## src/rtl/cache_miss_ctrl.sv

```systemverilog
// cache_miss_ctrl
//   Miss-handling controller shared by the instruction and data caches. One
//   line miss is serviced at a time over a word-serial memory port: a dirty
//   d-side victim line is written back first, then the missing line is read
//   and streamed into the owning cache, and a one-cycle done pulse closes
//   the transaction.
//
// Ports
//   clk, rst_n                    clock, asynchronous active-low reset
//   i_miss_req / i_miss_addr      i-cache miss request and byte address
//   d_miss_req / d_miss_addr      d-cache miss request and byte address
//   d_dirty / d_victim_addr       victim state, sampled when the d side is granted
//   d_victim_idx / d_victim_data  combinational victim-word read port
//   fill_idx / fill_data          fill word index and data
//   i_fill_we / d_fill_we         fill write strobes, one per cache
//   i_fill_done / d_fill_done     one-cycle line-complete pulses
//   mem_req/mem_we/mem_addr/mem_wdata/mem_ack/mem_rdata  memory word port
//
// Memory handshake: mem_req and mem_addr/mem_we/mem_wdata stay stable until a
// cycle with mem_ack high; that cycle transfers the word (mem_rdata is valid
// then for reads) and the next word, if any, is presented on the following
// cycle with mem_req still high. mem_ack is ignored while mem_req is low.
module cache_miss_ctrl #(
    parameter int ADDR_W     = 32,
    parameter int DATA_W     = 32,
    parameter int LINE_WORDS = 16,
    parameter int ARB_MODE   = 0,
    localparam int IDX_W     = $clog2(LINE_WORDS)
) (
    input  logic              clk,
    input  logic              rst_n,
    input  logic              i_miss_req,
    input  logic [ADDR_W-1:0] i_miss_addr,
    input  logic              d_miss_req,
    input  logic [ADDR_W-1:0] d_miss_addr,
    input  logic              d_dirty,
    input  logic [ADDR_W-1:0] d_victim_addr,
    output logic [IDX_W-1:0]  d_victim_idx,
    input  logic [DATA_W-1:0] d_victim_data,
    output logic [IDX_W-1:0]  fill_idx,
    output logic [DATA_W-1:0] fill_data,
    output logic              i_fill_we,
    output logic              d_fill_we,
    output logic              i_fill_done,
    output logic              d_fill_done,
    output logic              mem_req,
    output logic              mem_we,
    output logic [ADDR_W-1:0] mem_addr,
    output logic [DATA_W-1:0] mem_wdata,
    input  logic              mem_ack,
    input  logic [DATA_W-1:0] mem_rdata
);

    localparam int WORD_BYTES = DATA_W / 8;
    localparam int STEP_SH    = $clog2(WORD_BYTES);
    localparam int OFF_W      = $clog2(LINE_WORDS * WORD_BYTES);
    localparam logic [ADDR_W-1:0] LINE_MASK = ~((ADDR_W'(1) << OFF_W) - ADDR_W'(1));
    localparam logic [IDX_W-1:0]  LAST_IDX  = IDX_W'(LINE_WORDS - 1);

    typedef enum logic [1:0] {IDLE, WRITEBACK, ALLOC, DONE} state_t;

    state_t            state;
    logic [IDX_W-1:0]  cnt;
    logic              owner_d;       // 1: current line belongs to the d-cache
    logic              last_grant_d;  // side granted most recently
    logic [ADDR_W-1:0] victim_base;
    logic [ADDR_W-1:0] miss_base;
    logic              grant_d;
    logic [ADDR_W-1:0] word_off;

    // D wins when alone, always under fixed priority, and under round-robin
    // only when the previous grant went to I.
    assign grant_d  = d_miss_req && (!i_miss_req || (ARB_MODE == 0) || !last_grant_d);
    assign word_off = ADDR_W'(cnt) << STEP_SH;

    always_ff @(posedge clk or negedge rst_n) begin
        if (!rst_n) begin
            state        <= IDLE;
            cnt          <= '0;
            owner_d      <= 1'b0;
            last_grant_d <= 1'b0;
            victim_base  <= '0;
            miss_base    <= '0;
            mem_req      <= 1'b0;
            mem_we       <= 1'b0;
            i_fill_done  <= 1'b0;
            d_fill_done  <= 1'b0;
        end else begin
            case (state)
                IDLE: begin
                    if (i_miss_req || d_miss_req) begin
                        owner_d      <= grant_d;
                        last_grant_d <= grant_d;
                        cnt          <= '0;
                        victim_base  <= d_victim_addr & LINE_MASK;
                        miss_base    <= (grant_d ? d_miss_addr : i_miss_addr) & LINE_MASK;
                        mem_req      <= 1'b1;
                        mem_we       <= grant_d && d_dirty;
                        state        <= (grant_d && d_dirty) ? WRITEBACK : ALLOC;
                    end
                end
                WRITEBACK: begin
                    if (mem_ack) begin
                        // cnt wraps to 0 on the last word since LINE_WORDS is a power of 2
                        cnt <= cnt + 1'b1;
                        if (cnt == LAST_IDX) begin
                            mem_we <= 1'b0;
                            state  <= ALLOC;
                        end
                    end
                end
                ALLOC: begin
                    if (mem_ack) begin
                        cnt <= cnt + 1'b1;
                        if (cnt == LAST_IDX) begin
                            mem_req     <= 1'b0;
                            i_fill_done <= !owner_d;
                            d_fill_done <= owner_d;
                            state       <= DONE;
                        end
                    end
                end
                DONE: begin
                    i_fill_done <= 1'b0;
                    d_fill_done <= 1'b0;
                    state       <= IDLE;
                end
                default: state <= IDLE;
            endcase
        end
    end

    // Datapath decode from the registered state; fill strobes follow mem_ack
    // within the same cycle so the cache captures mem_rdata as it arrives.
    always_comb begin
        mem_addr     = '0;
        mem_wdata    = '0;
        d_victim_idx = '0;
        fill_idx     = '0;
        fill_data    = '0;
        i_fill_we    = 1'b0;
        d_fill_we    = 1'b0;
        case (state)
            WRITEBACK: begin
                mem_addr     = victim_base + word_off;
                d_victim_idx = cnt;
                mem_wdata    = d_victim_data;
            end
            ALLOC: begin
                mem_addr  = miss_base + word_off;
                fill_idx  = cnt;
                fill_data = mem_rdata;
                i_fill_we = mem_ack && !owner_d;
                d_fill_we = mem_ack && owner_d;
            end
            default: ;
        endcase
    end

endmodule

```

## config.mk

```make
export PLATFORM = ihp-sg13g2
export DESIGN_NAME = cache_miss_ctrl
export DESIGN_NICKNAME = d
export VERILOG_FILES = /design/src/rtl/cache_miss_ctrl.sv
export SDC_FILE = /design/constraint.sdc
export NUM_CORES = 1
export LEC_CHECK = 0
export BUFFER_PORTS_ARGS = -buffer_cell sg13g2_buf_1
export CELL_PAD_IN_SITES_DETAIL_PLACEMENT = 2
export CELL_PAD_IN_SITES_GLOBAL_PLACEMENT = 2
export CORE_MARGIN = 22
export CORE_UTILIZATION = 25
export DETAILED_ROUTE_END_ITERATION = 7
export GPL_ROUTABILITY_DRIVEN = 0
export HOLD_SLACK_MARGIN = 0.08
export PLACE_DENSITY_LB_ADDON = 0.3
export SETUP_SLACK_MARGIN = 0.15
export SLEW_MARGIN = 0
export SYNTH_ARGS = -nofsm -noshare
export SYNTH_HDL_FRONTEND = slang
export SYNTH_SLANG_ARGS = --single-unit
```

## constraint.sdc

```tcl
create_clock -name clk -period 1.14 [get_ports clk]
set_input_delay 0 -clock clk [delete_from_list [all_inputs] [get_ports clk]]
set_output_delay 0 -clock clk [all_outputs]
set_load 0.01 [all_outputs]
```

==> results of run 1 <==
[registers in the layout, indices dropped and copies added, names as in the netlist]
name	count
mem_req	1
state	2
mem_we	1
miss_base	26
victim_base	26
cnt	4
d_fill_done	1
owner_d	1
i_fill_done	1
[cell type report]
cell class,instances,share of cell area [%]
Inverter,32,1.40
Clock inverter,1,0.0419
Tie cell,2,0.112
Timing Repair Buffer,453,46.3
Sequential cell,63,23.8
Clock buffer,17,5.77
Multi-Input combinational cell,286,22.7
[cells in the mapped netlist]
library cell and number:
dfrbpq_1 63, buf_4 3, nor2b_1 29, xor2_1 1, buf_2 21, nor2_2 1
and2_1 77, or2_1 1, nor2_1 4, a21oi_1 29, buf_16 1, and4_1 1
nand2_1 37, a22oi_1 30, nor4_1 2, mux2_1 26, nor3_1 1, nand3_1 3
tielo 1, and3_1 1, inv_1 32, xnor2_1 1, nand2b_1 1, nand4_1 2
buf_1 10, o21ai_1 36, a221oi_1 3
[worst min-delay path: cells and delay by family]
kind / cells / cell delay (ns)
buf+inv: 3 / 0.27
compound gates: 1 / 0.11
[layer usage]
layer   track usage, %  up-vias  share of wire, %  wire, um
Metal5               0        -                 0         0
Metal2            22.4     2193                57     16900
Metal1               -     2313                 -         -
Metal3            13.6       41                42     12600
Metal4           0.106        0              0.75       224
[logic make-up (layout without fill, tap and decap cells)]
family / after synthesis / in the layout / share of synthesized area, %
DFF: 63 / 63 / 47.7
other: 1 / 2 / 0.112
muxes: 26 / 26 / 7.29
and+or+nand+nor: 160 / 160 / 21.6
xor gates and xnor gates: 2 / 2 / 0.448
buffers and inverters: 67 / 503 / 8.13
AOI/OAI and AO/OA: 98 / 98 / 14.8
[repair_timing]
| action | 4_1_cts | 5_1_grt |
|---|---|---|
| hold endpoints to repair | 61 | 0 |
| cloned | 0 | 0 |
| hold buffers | 82 | 0 |
| gates resized for setup | 178 | 100 |
| pin swaps | 47 | 60 |
| setup endpoints to repair | 126 | 162 |
| setup buffers | 24 | 18 |
[stage by stage]
step	power, mW	hold slack, ns
3_5_place_dp	9.00	0.194
3_3_place_gp	8.82	0.193
5_1_grt	16.4	0.145
2_1_floorplan	7.22	0.0707
6_report	15.7	0.126
4_1_cts	13.8	0.112
[layout by cell type (no fill, tap or decap), types with 2 or more instances in the layout]
master         instances
a21oi_1               28
buf_1                200
a221oi_1               3
and2_1                77
nor2b_1               27
buf_8                 28
nand3_1                3
nand4_1                2
dlygate4sd3_1         82
dfrbpq_1              61
nor2_1                 3
nor2_2                 2
nand2_2               14
nor2b_2                2
dfrbpq_2               2
tielo                  2
mux2_1                26
a22oi_1               30
inv_1                 31
buf_2                108
buf_16                51
o21ai_1               36
nand2_1               23
[final timing paths]
| check | start | to | slack, ns | cells after the start |
|---|---|---|---|---|
| max | state[0] | mem_addr[29] | -0.03 | 8 |
| min | d_miss_req | owner_d | 0.13 | 4 |
| max reg2reg | state[0] | miss_base[27] | -0.01 | 11 |
| min reg2reg | miss_base[16] | miss_base[16] | 0.29 | 2 |
| max in group asynchronous | rst_n | i_fill_done | 0.41 | 4 |
| min in group asynchronous | rst_n | miss_base[18] | 0.45 | 2 |
[where the power goes]
| group | internal [mW] | switching, mW |
|---|---|---|
| logic | 4.77 | 3.07 |
| registers | 4.43 | 0.456 |
| clock network | 2.10 | 0.844 |
==> results.md, run 1 <==
* First-pass GRT wire length at 40900 um
* 1st-iter DRT viols at approximately 180
* Final TNS setup at -0.180 ns
* Leak at between 900 and 1000 nW
* Final hold violation count at 0
* Post-route ant nets at 0
* Diodes inserted at 0
* Worst path buffer plus inverter count at 6
* Max-cap check violation count at 0
* Worst-Margin Slew at roughly 0.24 ns
* Detailed-placement wirelength estimate at 20700 um
* Clock-pin slew on the worst setup and hold paths at ~0.030 ns
* H-tree depth at 4
* Grt total ovfl at 0
* DR DRC count at 0
* RSZ-0062 raised after global routing: true
* Total GRT Usage at between 8 and 9%
* Setup Viol. Count Final at 14
* Num rows at between 40 and 50
* Post-synthesis sequential area ratio at 47.7%
* DP Area at 0.00865 mm2
* Post-synth cell types at 27
* Period utilisation layout at 103%
* Die X at slightly above 200 um
* Pwr dens at 1210 mW/mm2
* Worst slack, placed at -0.110 ns
* Area delta synth->final at 101%
* Yosys top cell area share at between 40% and 50%
* Worst-skew pair later-pin latency at ~0.3 ns
* Crit path cell chain: inv_2 -> nor2_2 -> buf_8 -> buf_16 -> buf_16 -> a22oi_1 -> inv_1 -> buf_2
* Tap cell instance count at 0
* TritonRoute pass-1 iters at 4
* Initial antenna violation count at 0
* Peak VDD IR at approximately 17 mV
* Worst Setup End Kind: primary output
* Core area at ~0.026 mm2
* CTS Buffer Depth at 2
* Synthesized instance count at between 400 and 500
* Mean routed wirelength per cell at 34.8 um
* Crit path largest cell delay at 0.22 ns
* Final Critical Period at about 1.2 ns
* Crit path top cell by count: buf_16
* I/O Buffers at ~260
* Final setup margin at -0.0325 ns
* Critical path data required time at about 1.1 ns
* WS Path Type: register to primary output
* Post-Synthesis Mean Instance Area at roughly 16 um2
* Ratio of cells with drive above 1 in the final layout at between 20% and 30%
* Top cells by area, synth: dfrbpq_1 48%, and2_1 11%, mux2_1 7.3%, o21ai_1 5.0%, a22oi_1 5.0%
* Num Clock Sinks at 63
* Pin count of the biggest net entering global routing at 17
* Worst Clk Skew at 0.00384 ns
* Slowest CP cell: dfrbpq_2
* Die area at around 0.042 mm2
* FF/Latch Area at roughly 0.0031 mm2
* Area leader, netlist: dfrbpq_1
* Initial core utilization at between 20% and 30%
* Root Buffer: buf_8
* Vias in the first global route at roughly 5000
* DR vias/cell at 5.32
* DIE HEIGHT at slightly above 200 um
* Status: finished, violations left
* CP max FO at 6
* Worst hold path class: primary input to register
* Design area at between 0.01 and 0.015 mm2
* Placed insts at about 700
* CP top delay family: buffers and inverters
* Final std cells w/o fill at about 850
* Nets@finish at approximately 1000
* IO Pins at 276
* Synth Register Bits at 63
* Warnings from Yosys at 1
* Failing checks: max-fanout violations, negative setup slack
* Via count at approximately 4500
* Worst relative slew slack at 90.5%
* Fillers at 1595
* Pins over their fanout limit at 1
* Routed wire length at approximately 30000 um
* Crit path launch type: register
* Area of the multi-input gates at 0.00294 mm2
* Final core occ at about 50%
* CTS tree: built
* Mapped cell area at between 0.006 and 0.007 mm2
* Final slew viol count at 0
* Max Clock Freq at roughly 850 MHz
* Arrival @ worst endpoint at 1.17 ns
* Clock buffer count from CTS at 17
(Power assumes the default switching activity.)
==> run 2: changes to the inputs <==
--- a/config.mk
+++ b/config.mk
@@ -13,8 +13,7 @@
 export DETAILED_ROUTE_END_ITERATION = 7
 export GPL_ROUTABILITY_DRIVEN = 0
 export HOLD_SLACK_MARGIN = 0.08
-export PLACE_DENSITY_LB_ADDON = 0.3
-export SETUP_SLACK_MARGIN = 0.15
+export PLACE_DENSITY_LB_ADDON = 0.1
 export SLEW_MARGIN = 0
 export SYNTH_ARGS = -nofsm -noshare
 export SYNTH_HDL_FRONTEND = slang
==> results.md, run 2 (synthesis gave the netlist of run 1 again) <==
* Status: finished, violations left
* Nets@finish at between 900 and 1000
* DR DRC count at 0
* CP max FO at 8
* WS Path Type: register to primary output
* Pin count of the biggest net entering global routing at 17
* Ratio of cells with drive above 1 in the final layout at ~15%
* Arrival @ worst endpoint at roughly 1.1 ns
* Worst hold path class: primary input to register
* Reg2Reg Setup Slack at approximately 0.07 ns
* Num Clock Sinks at 63
* Final hold violation count at 0
* Commonest cells after routing, fill and taps aside: 238 x buf_1, 82 x dlygate4sd3_1, 80 x buf_2, 77 x and2_1, 61 x dfrbpq_1
* Final setup margin at approximately 0.019 ns
* Total GRT Usage at under 10%
* Placed insts at 708
* FF-to-FF End: victim_base[22]
* Design area at ~0.011 mm2
* TritonRoute pass-1 iters at 6
* Worst Clk Skew at roughly 0.0029 ns
* Hold Path Depth at 4
* 1st-iter DRT viols at around 120
* Grt total ovfl at 0
* R2R cell count at 6
* Die X at between 200 and 250 um
* Hold path startpoint: d_miss_req
* First-pass GRT wire length at 37700 um
* Period utilisation layout at a little over nine tenths
* Initial antenna violation count at 0
* Diodes inserted at 0
* Clock-pin slew on the worst setup and hold paths at 0.03 ns
* Clock buffer count from CTS at 17
* Max-cap check violation count at 0
* Final Critical Period at around 1.1 ns
* Pins over their fanout limit at 1
* Pwr Total at between 10 and 15 mW
* Final slew viol count at 0
* Setup Viol. Count Final at 0
* Area delta synth->final at 73.9%
* Worst-skew pair later-pin latency at 0.29 ns
* Biggest regs: miss_base x26, victim_base x26, cnt x4
* Routed wire length at 25700 um
* Reg-to-reg startpoint: state[0]
* Initial core utilization at roughly a quarter
* Post-route ant nets at 0
* Num rows at 42
* CTS Buffer Depth at 2
* Worst relative slew slack at roughly 90%
* Critical path data required time at between 1 and 1.5 ns
* Tap cell instance count at 0
* DR vias/cell at approximately 5.2
* Commonest non-fill, non-tap cell in the layout: buf_1
* Core area at 0.0255 mm2
* Hold endpoint: state[1]
* I/O Buffers at 255
* Peak VDD IR at 26.1 mV
* Vias in the first global route at approximately 4800
* Max Clock Freq at approximately 890 MHz
* Die area at between 0.04 and 0.05 mm2
* Worst slack, placed at approximately 0.021 ns
* Final std cells w/o fill at 824
* DP Area at between 0.008 and 0.009 mm2
* Via count at about 4300
* Fillers at roughly 1700
* Pwr dens at ~1200 mW/mm2
* Mean routed wirelength per cell at approximately 31 um
* Root Buffer: buf_8
* Worst-Margin Slew at around 0.25 ns
* CTS tree: built
* Worst Setup End Kind: primary output
* Leak at between 900 and 1000 nW
* Worst hold margin at roughly 0.093 ns
* Detailed-placement wirelength estimate at 20300 um
* Crit path launch type: register
* IO Pins at approximately 280
* RSZ-0062 raised after global routing: true
* DIE HEIGHT at just over 200 um
* Failing checks: max-fanout violations
* H-tree depth at 4
-- run 2: cell count changes in the layout (fill, tap and decap cells not counted), moves of 8 or more --
cell	change
nand2_1	+14
buf_4	+8
buf_8	-18
nand2_2	-14
buf_1	+38
buf_16	-30
buf_2	-28
-- run 2: worst max-delay path by stage --
stage               cells past startpoint      from       endpoint  slack, ns
CTS                                     6  state[1]  fill_data[14]      -0.02
detailed placement                      6  state[1]  fill_data[14]       0.02
finish                                  6  state[1]  fill_data[16]       0.02
global route                            7  state[0]  fill_data[14]      -0.05
global placement                        7  state[0]   mem_addr[29]       0.11
floorplan                               5  state[0]         cnt[2]       0.23
-- run 2: critical path, cell delays in order, from the launching register on --
cell and delay [ns]:
dfrbpq_2 0.22, nor2b_2 0.17, buf_8 0.13, buf_16 0.08
buf_16 0.07, and2_1 0.08, buf_2 0.09
-- run 2: cell type report --
class / instances / area (um2) / share of cell area (%)
clock inverters: 1 / 5.44 / 0.0483
multi-input cells: 286 / 2860 / 25.4
flip-flops and latches: 63 / 3090 / 27.4
tie cells: 2 / 14.5 / 0.129
clock buffers: 17 / 749 / 6.65
inverters: 32 / 176 / 1.56
repair buffers: 423 / 4360 / 38.7
-- run 2: power breakdown --
group / total (mW) / internal (mW) / switching [mW]
clock network: 2.93 / 2.10 / 0.827
logic: 5.23 / 2.76 / 2.47
registers: 4.83 / 4.43 / 0.399
total: 13.0 / 9.29 / 3.69
-- run 2: layer usage --
metal / vias up / GRT usage (%) / routed length, um
Metal5: - / 0 / 0
Metal4: 0 / 0 / 84
Metal3: 14 / 12.1 / 10900
Metal2: 2020 / 21.3 / 14700
Metal1: 2253 / - / -
-- run 2: repair_timing --
item / 4_1_cts / 5_1_grt
setup endpoints to repair: 97 / 83
setup buffers: 8 / 8
hold endpoints to repair: 59 / 0
hold buffers: 82 / 0
resized for setup: 54 / 56
pin swaps: 3 / 22
-- run 2: through the flow --
stage,utilization [%],TNS [ns]
floorplan,-,0
global placement,33.9,0
detailed placement,33.9,0
CTS,43.0,-0.167
global route,44.1,-1.51
finish,44.1,0
==> run 3: changes to the inputs <==
--- a/config.mk
+++ b/config.mk
@@ -13,7 +13,7 @@
 export DETAILED_ROUTE_END_ITERATION = 7
 export GPL_ROUTABILITY_DRIVEN = 0
 export HOLD_SLACK_MARGIN = 0.08
-export PLACE_DENSITY_LB_ADDON = 0.1
+export PLACE_DENSITY = 0.82
 export SLEW_MARGIN = 0
 export SYNTH_ARGS = -nofsm -noshare
 export SYNTH_HDL_FRONTEND = slang
==> results.md, run 3 (synthesis gave the netlist of run 1 again) <==
* Status: finished, violations left
* Failing checks: max-fanout violations, negative setup slack
* Final setup margin at -0.0603 ns
* Final slew viol count at 0
* Metal4 Use GR at 0.106%
* CTS Buffer Depth at 2
* Setup Viol. Count Final at 8
* Grt total ovfl at 0
* GRT Metal2 Usage at 25.5%
* Sw frac at 29.3%
* Peak VDD IR at between 20 and 25 mV
* Mean routed wirelength per cell at between 30 and 40 um
* Detailed-placement wirelength estimate at about 21000 um
* Pwr dens at around 1200 mW/mm2
* Worst Clk Skew at 0.00587 ns
* Psw at between 4 and 5 mW
* Crit path largest cell delay at 0.20 ns
* Leak at ~960 nW
* Area delta synth->final at 82.0%
* CP top delay family: buffers and inverters
* Die X at between 200 and 250 um
* Worst path buffer plus inverter count at 4
* Biggest regs: miss_base x26, victim_base x26, cnt x4
* DP Area at around 0.0087 mm2
* TritonRoute pass-1 iters at 6
* Clock buffer count from CTS at 17
* Final std cells w/o fill at roughly 830
* Final core occ at between 40 and 50%
* DR vias/cell at 5.52
* Commonest non-fill, non-tap cell in the layout: buf_1
* 1st-iter DRT viols at 261
* Diodes inserted at 0
* Placed insts at ~720
* Worst-skew pair later-pin latency at 0.29 ns
* Ratio of cells with drive above 1 in the final layout at between 20% and 30%
* Total GRT Usage at approximately 9%
* I/O Buffers at 255
* Via count at around 4600
* Critical path data required time at approximately 1.1 ns
* Final Critical Period at about 1.2 ns
* Hold Path Depth at 4
* Reg2Reg Setup Slack at about 0.02 ns
* Commonest cells after routing, fill and taps aside: 207 x buf_1, 107 x buf_2, 82 x dlygate4sd3_1, 76 x and2_1, 61 x dfrbpq_1
* Final TNS setup at -0.183 ns
* First-pass GRT wire length at 41900 um
* Int Power at roughly 9.9 mW
* Pins over their fanout limit at 1
* Design area at 0.0118 mm2
* Num Clock Sinks at 63
* Pwr Total at ~14 mW
* Metal3 usage at 12.2%
* Post-route ant nets at 0
* H-tree depth at 4
* Routed wire length at roughly 30000 um
* Initial antenna violation count at 0
* Vias in the first global route at 4921
* Sequential share of power at approximately 35%
* Clock-pin slew on the worst setup and hold paths at approximately 0.03 ns
* FF-to-FF End: miss_base[8]
* Reg-to-reg startpoint: state[1]
* Slowest CP cell: dfrbpq_2
* Crit path cell chain: nor2b_2 -> buf_8 -> buf_1 -> a22oi_1 -> inv_1 -> buf_2
* Period utilisation layout at 105%
* Initial core utilization at roughly 25%
* Crit path launch type: register
* Tap cell instance count at 0
* Worst hold path class: primary input to register
* Die area at 0.0420 mm2
* WS Path Type: register to primary output
* Pin count of the biggest net entering global routing at 17
* Worst relative slew slack at about nine tenths
* Comb power frac at ~45%
* Worst Setup End Kind: primary output
* Clock share of power at a little over a fifth
* DR DRC count at 0
* IO Pins at between 200 and 300
* Most used routing layer: Metal2
* Max Clock Freq at about 830 MHz
* Num rows at 42
* Nets@finish at 1000
* CTS tree: built
* Hold path startpoint: d_miss_req
* Hold endpoint: mem_we
* Final hold violation count at 0
* CP max FO at 6
* Worst-Margin Slew at between 0.2 and 0.3 ns
* DIE HEIGHT at ~200 um
* RSZ-0062 raised after global routing: true
* Core area at approximately 0.026 mm2
* R2R cell count at 10
* Arrival @ worst endpoint at 1.20 ns
* Root Buffer: buf_8
* Max-cap check violation count at 0
run 3: layout make-up:
| type | count | area [um2] |
|---|---|---|
| Sequential cell | 63 | 3090 |
| Fill cell | 1669 | 13700 |
| Tie cell | 2 | 14.5 |
| Multi-Input combinational cell | 286 | 2890 |
| Clock buffer | 17 | 749 |
| Timing Repair Buffer | 432 | 4850 |
| Inverter | 32 | 185 |
| Clock inverter | 1 | 5.44 |
run 3: power by group through the flow:
stage / sequential, mW / clock (mW) / combinational, mW
2_1_floorplan: 4.74 / 0 / 2.48
3_3_place_gp: 4.82 / 0 / 4.00
3_5_place_dp: 4.87 / 0 / 4.23
4_1_cts: 4.85 / 2.94 / 4.94
5_1_grt: 4.95 / 3.06 / 6.76
6_report: 4.86 / 2.92 / 6.27
run 3: worst max-delay path by stage:
| stage | to | start | cells past startpoint |
|---|---|---|---|
| final | mem_addr[8] | state[1] | 6 |
| after CTS | fill_data[13] | state[1] | 6 |
| after detailed placement | miss_base[8] | state[0] | 8 |
| after floorplan | cnt[2] | state[0] | 5 |
| after global placement | mem_addr[21] | state[0] | 7 |
| after global routing | mem_addr[6] | state[1] | 6 |
run 3: metal layers:
metal,routed length (um),share of wire (%)
Metal2,18400,62
Metal5,0,0
Metal3,11200,38
Metal4,292,0.97
run 3: through the flow:
stage | setup WS, ns | hold slack, ns
floorplan | 0.230 | 0.0707
global placement | 0.125 | 0.193
detailed placement | -0.00783 | 0.195
CTS | -0.00951 | 0.0991
global route | -0.128 | 0.122
finish | -0.0603 | 0.0640
run 3: worst min-delay path, stage by stage:
cell     delay [ns]
buf_1          0.10
nor2b_1        0.09
a22oi_1        0.07
o21ai_1        0.06
run 3: what timing repair did:
action	4_1_cts	5_1_grt
gates resized for setup	59	129
setup buffers	12	7
endpoints found under the hold margin	59	0
endpoints found under the setup margin	108	121
hold buffers	83	0
pin swaps	3	43
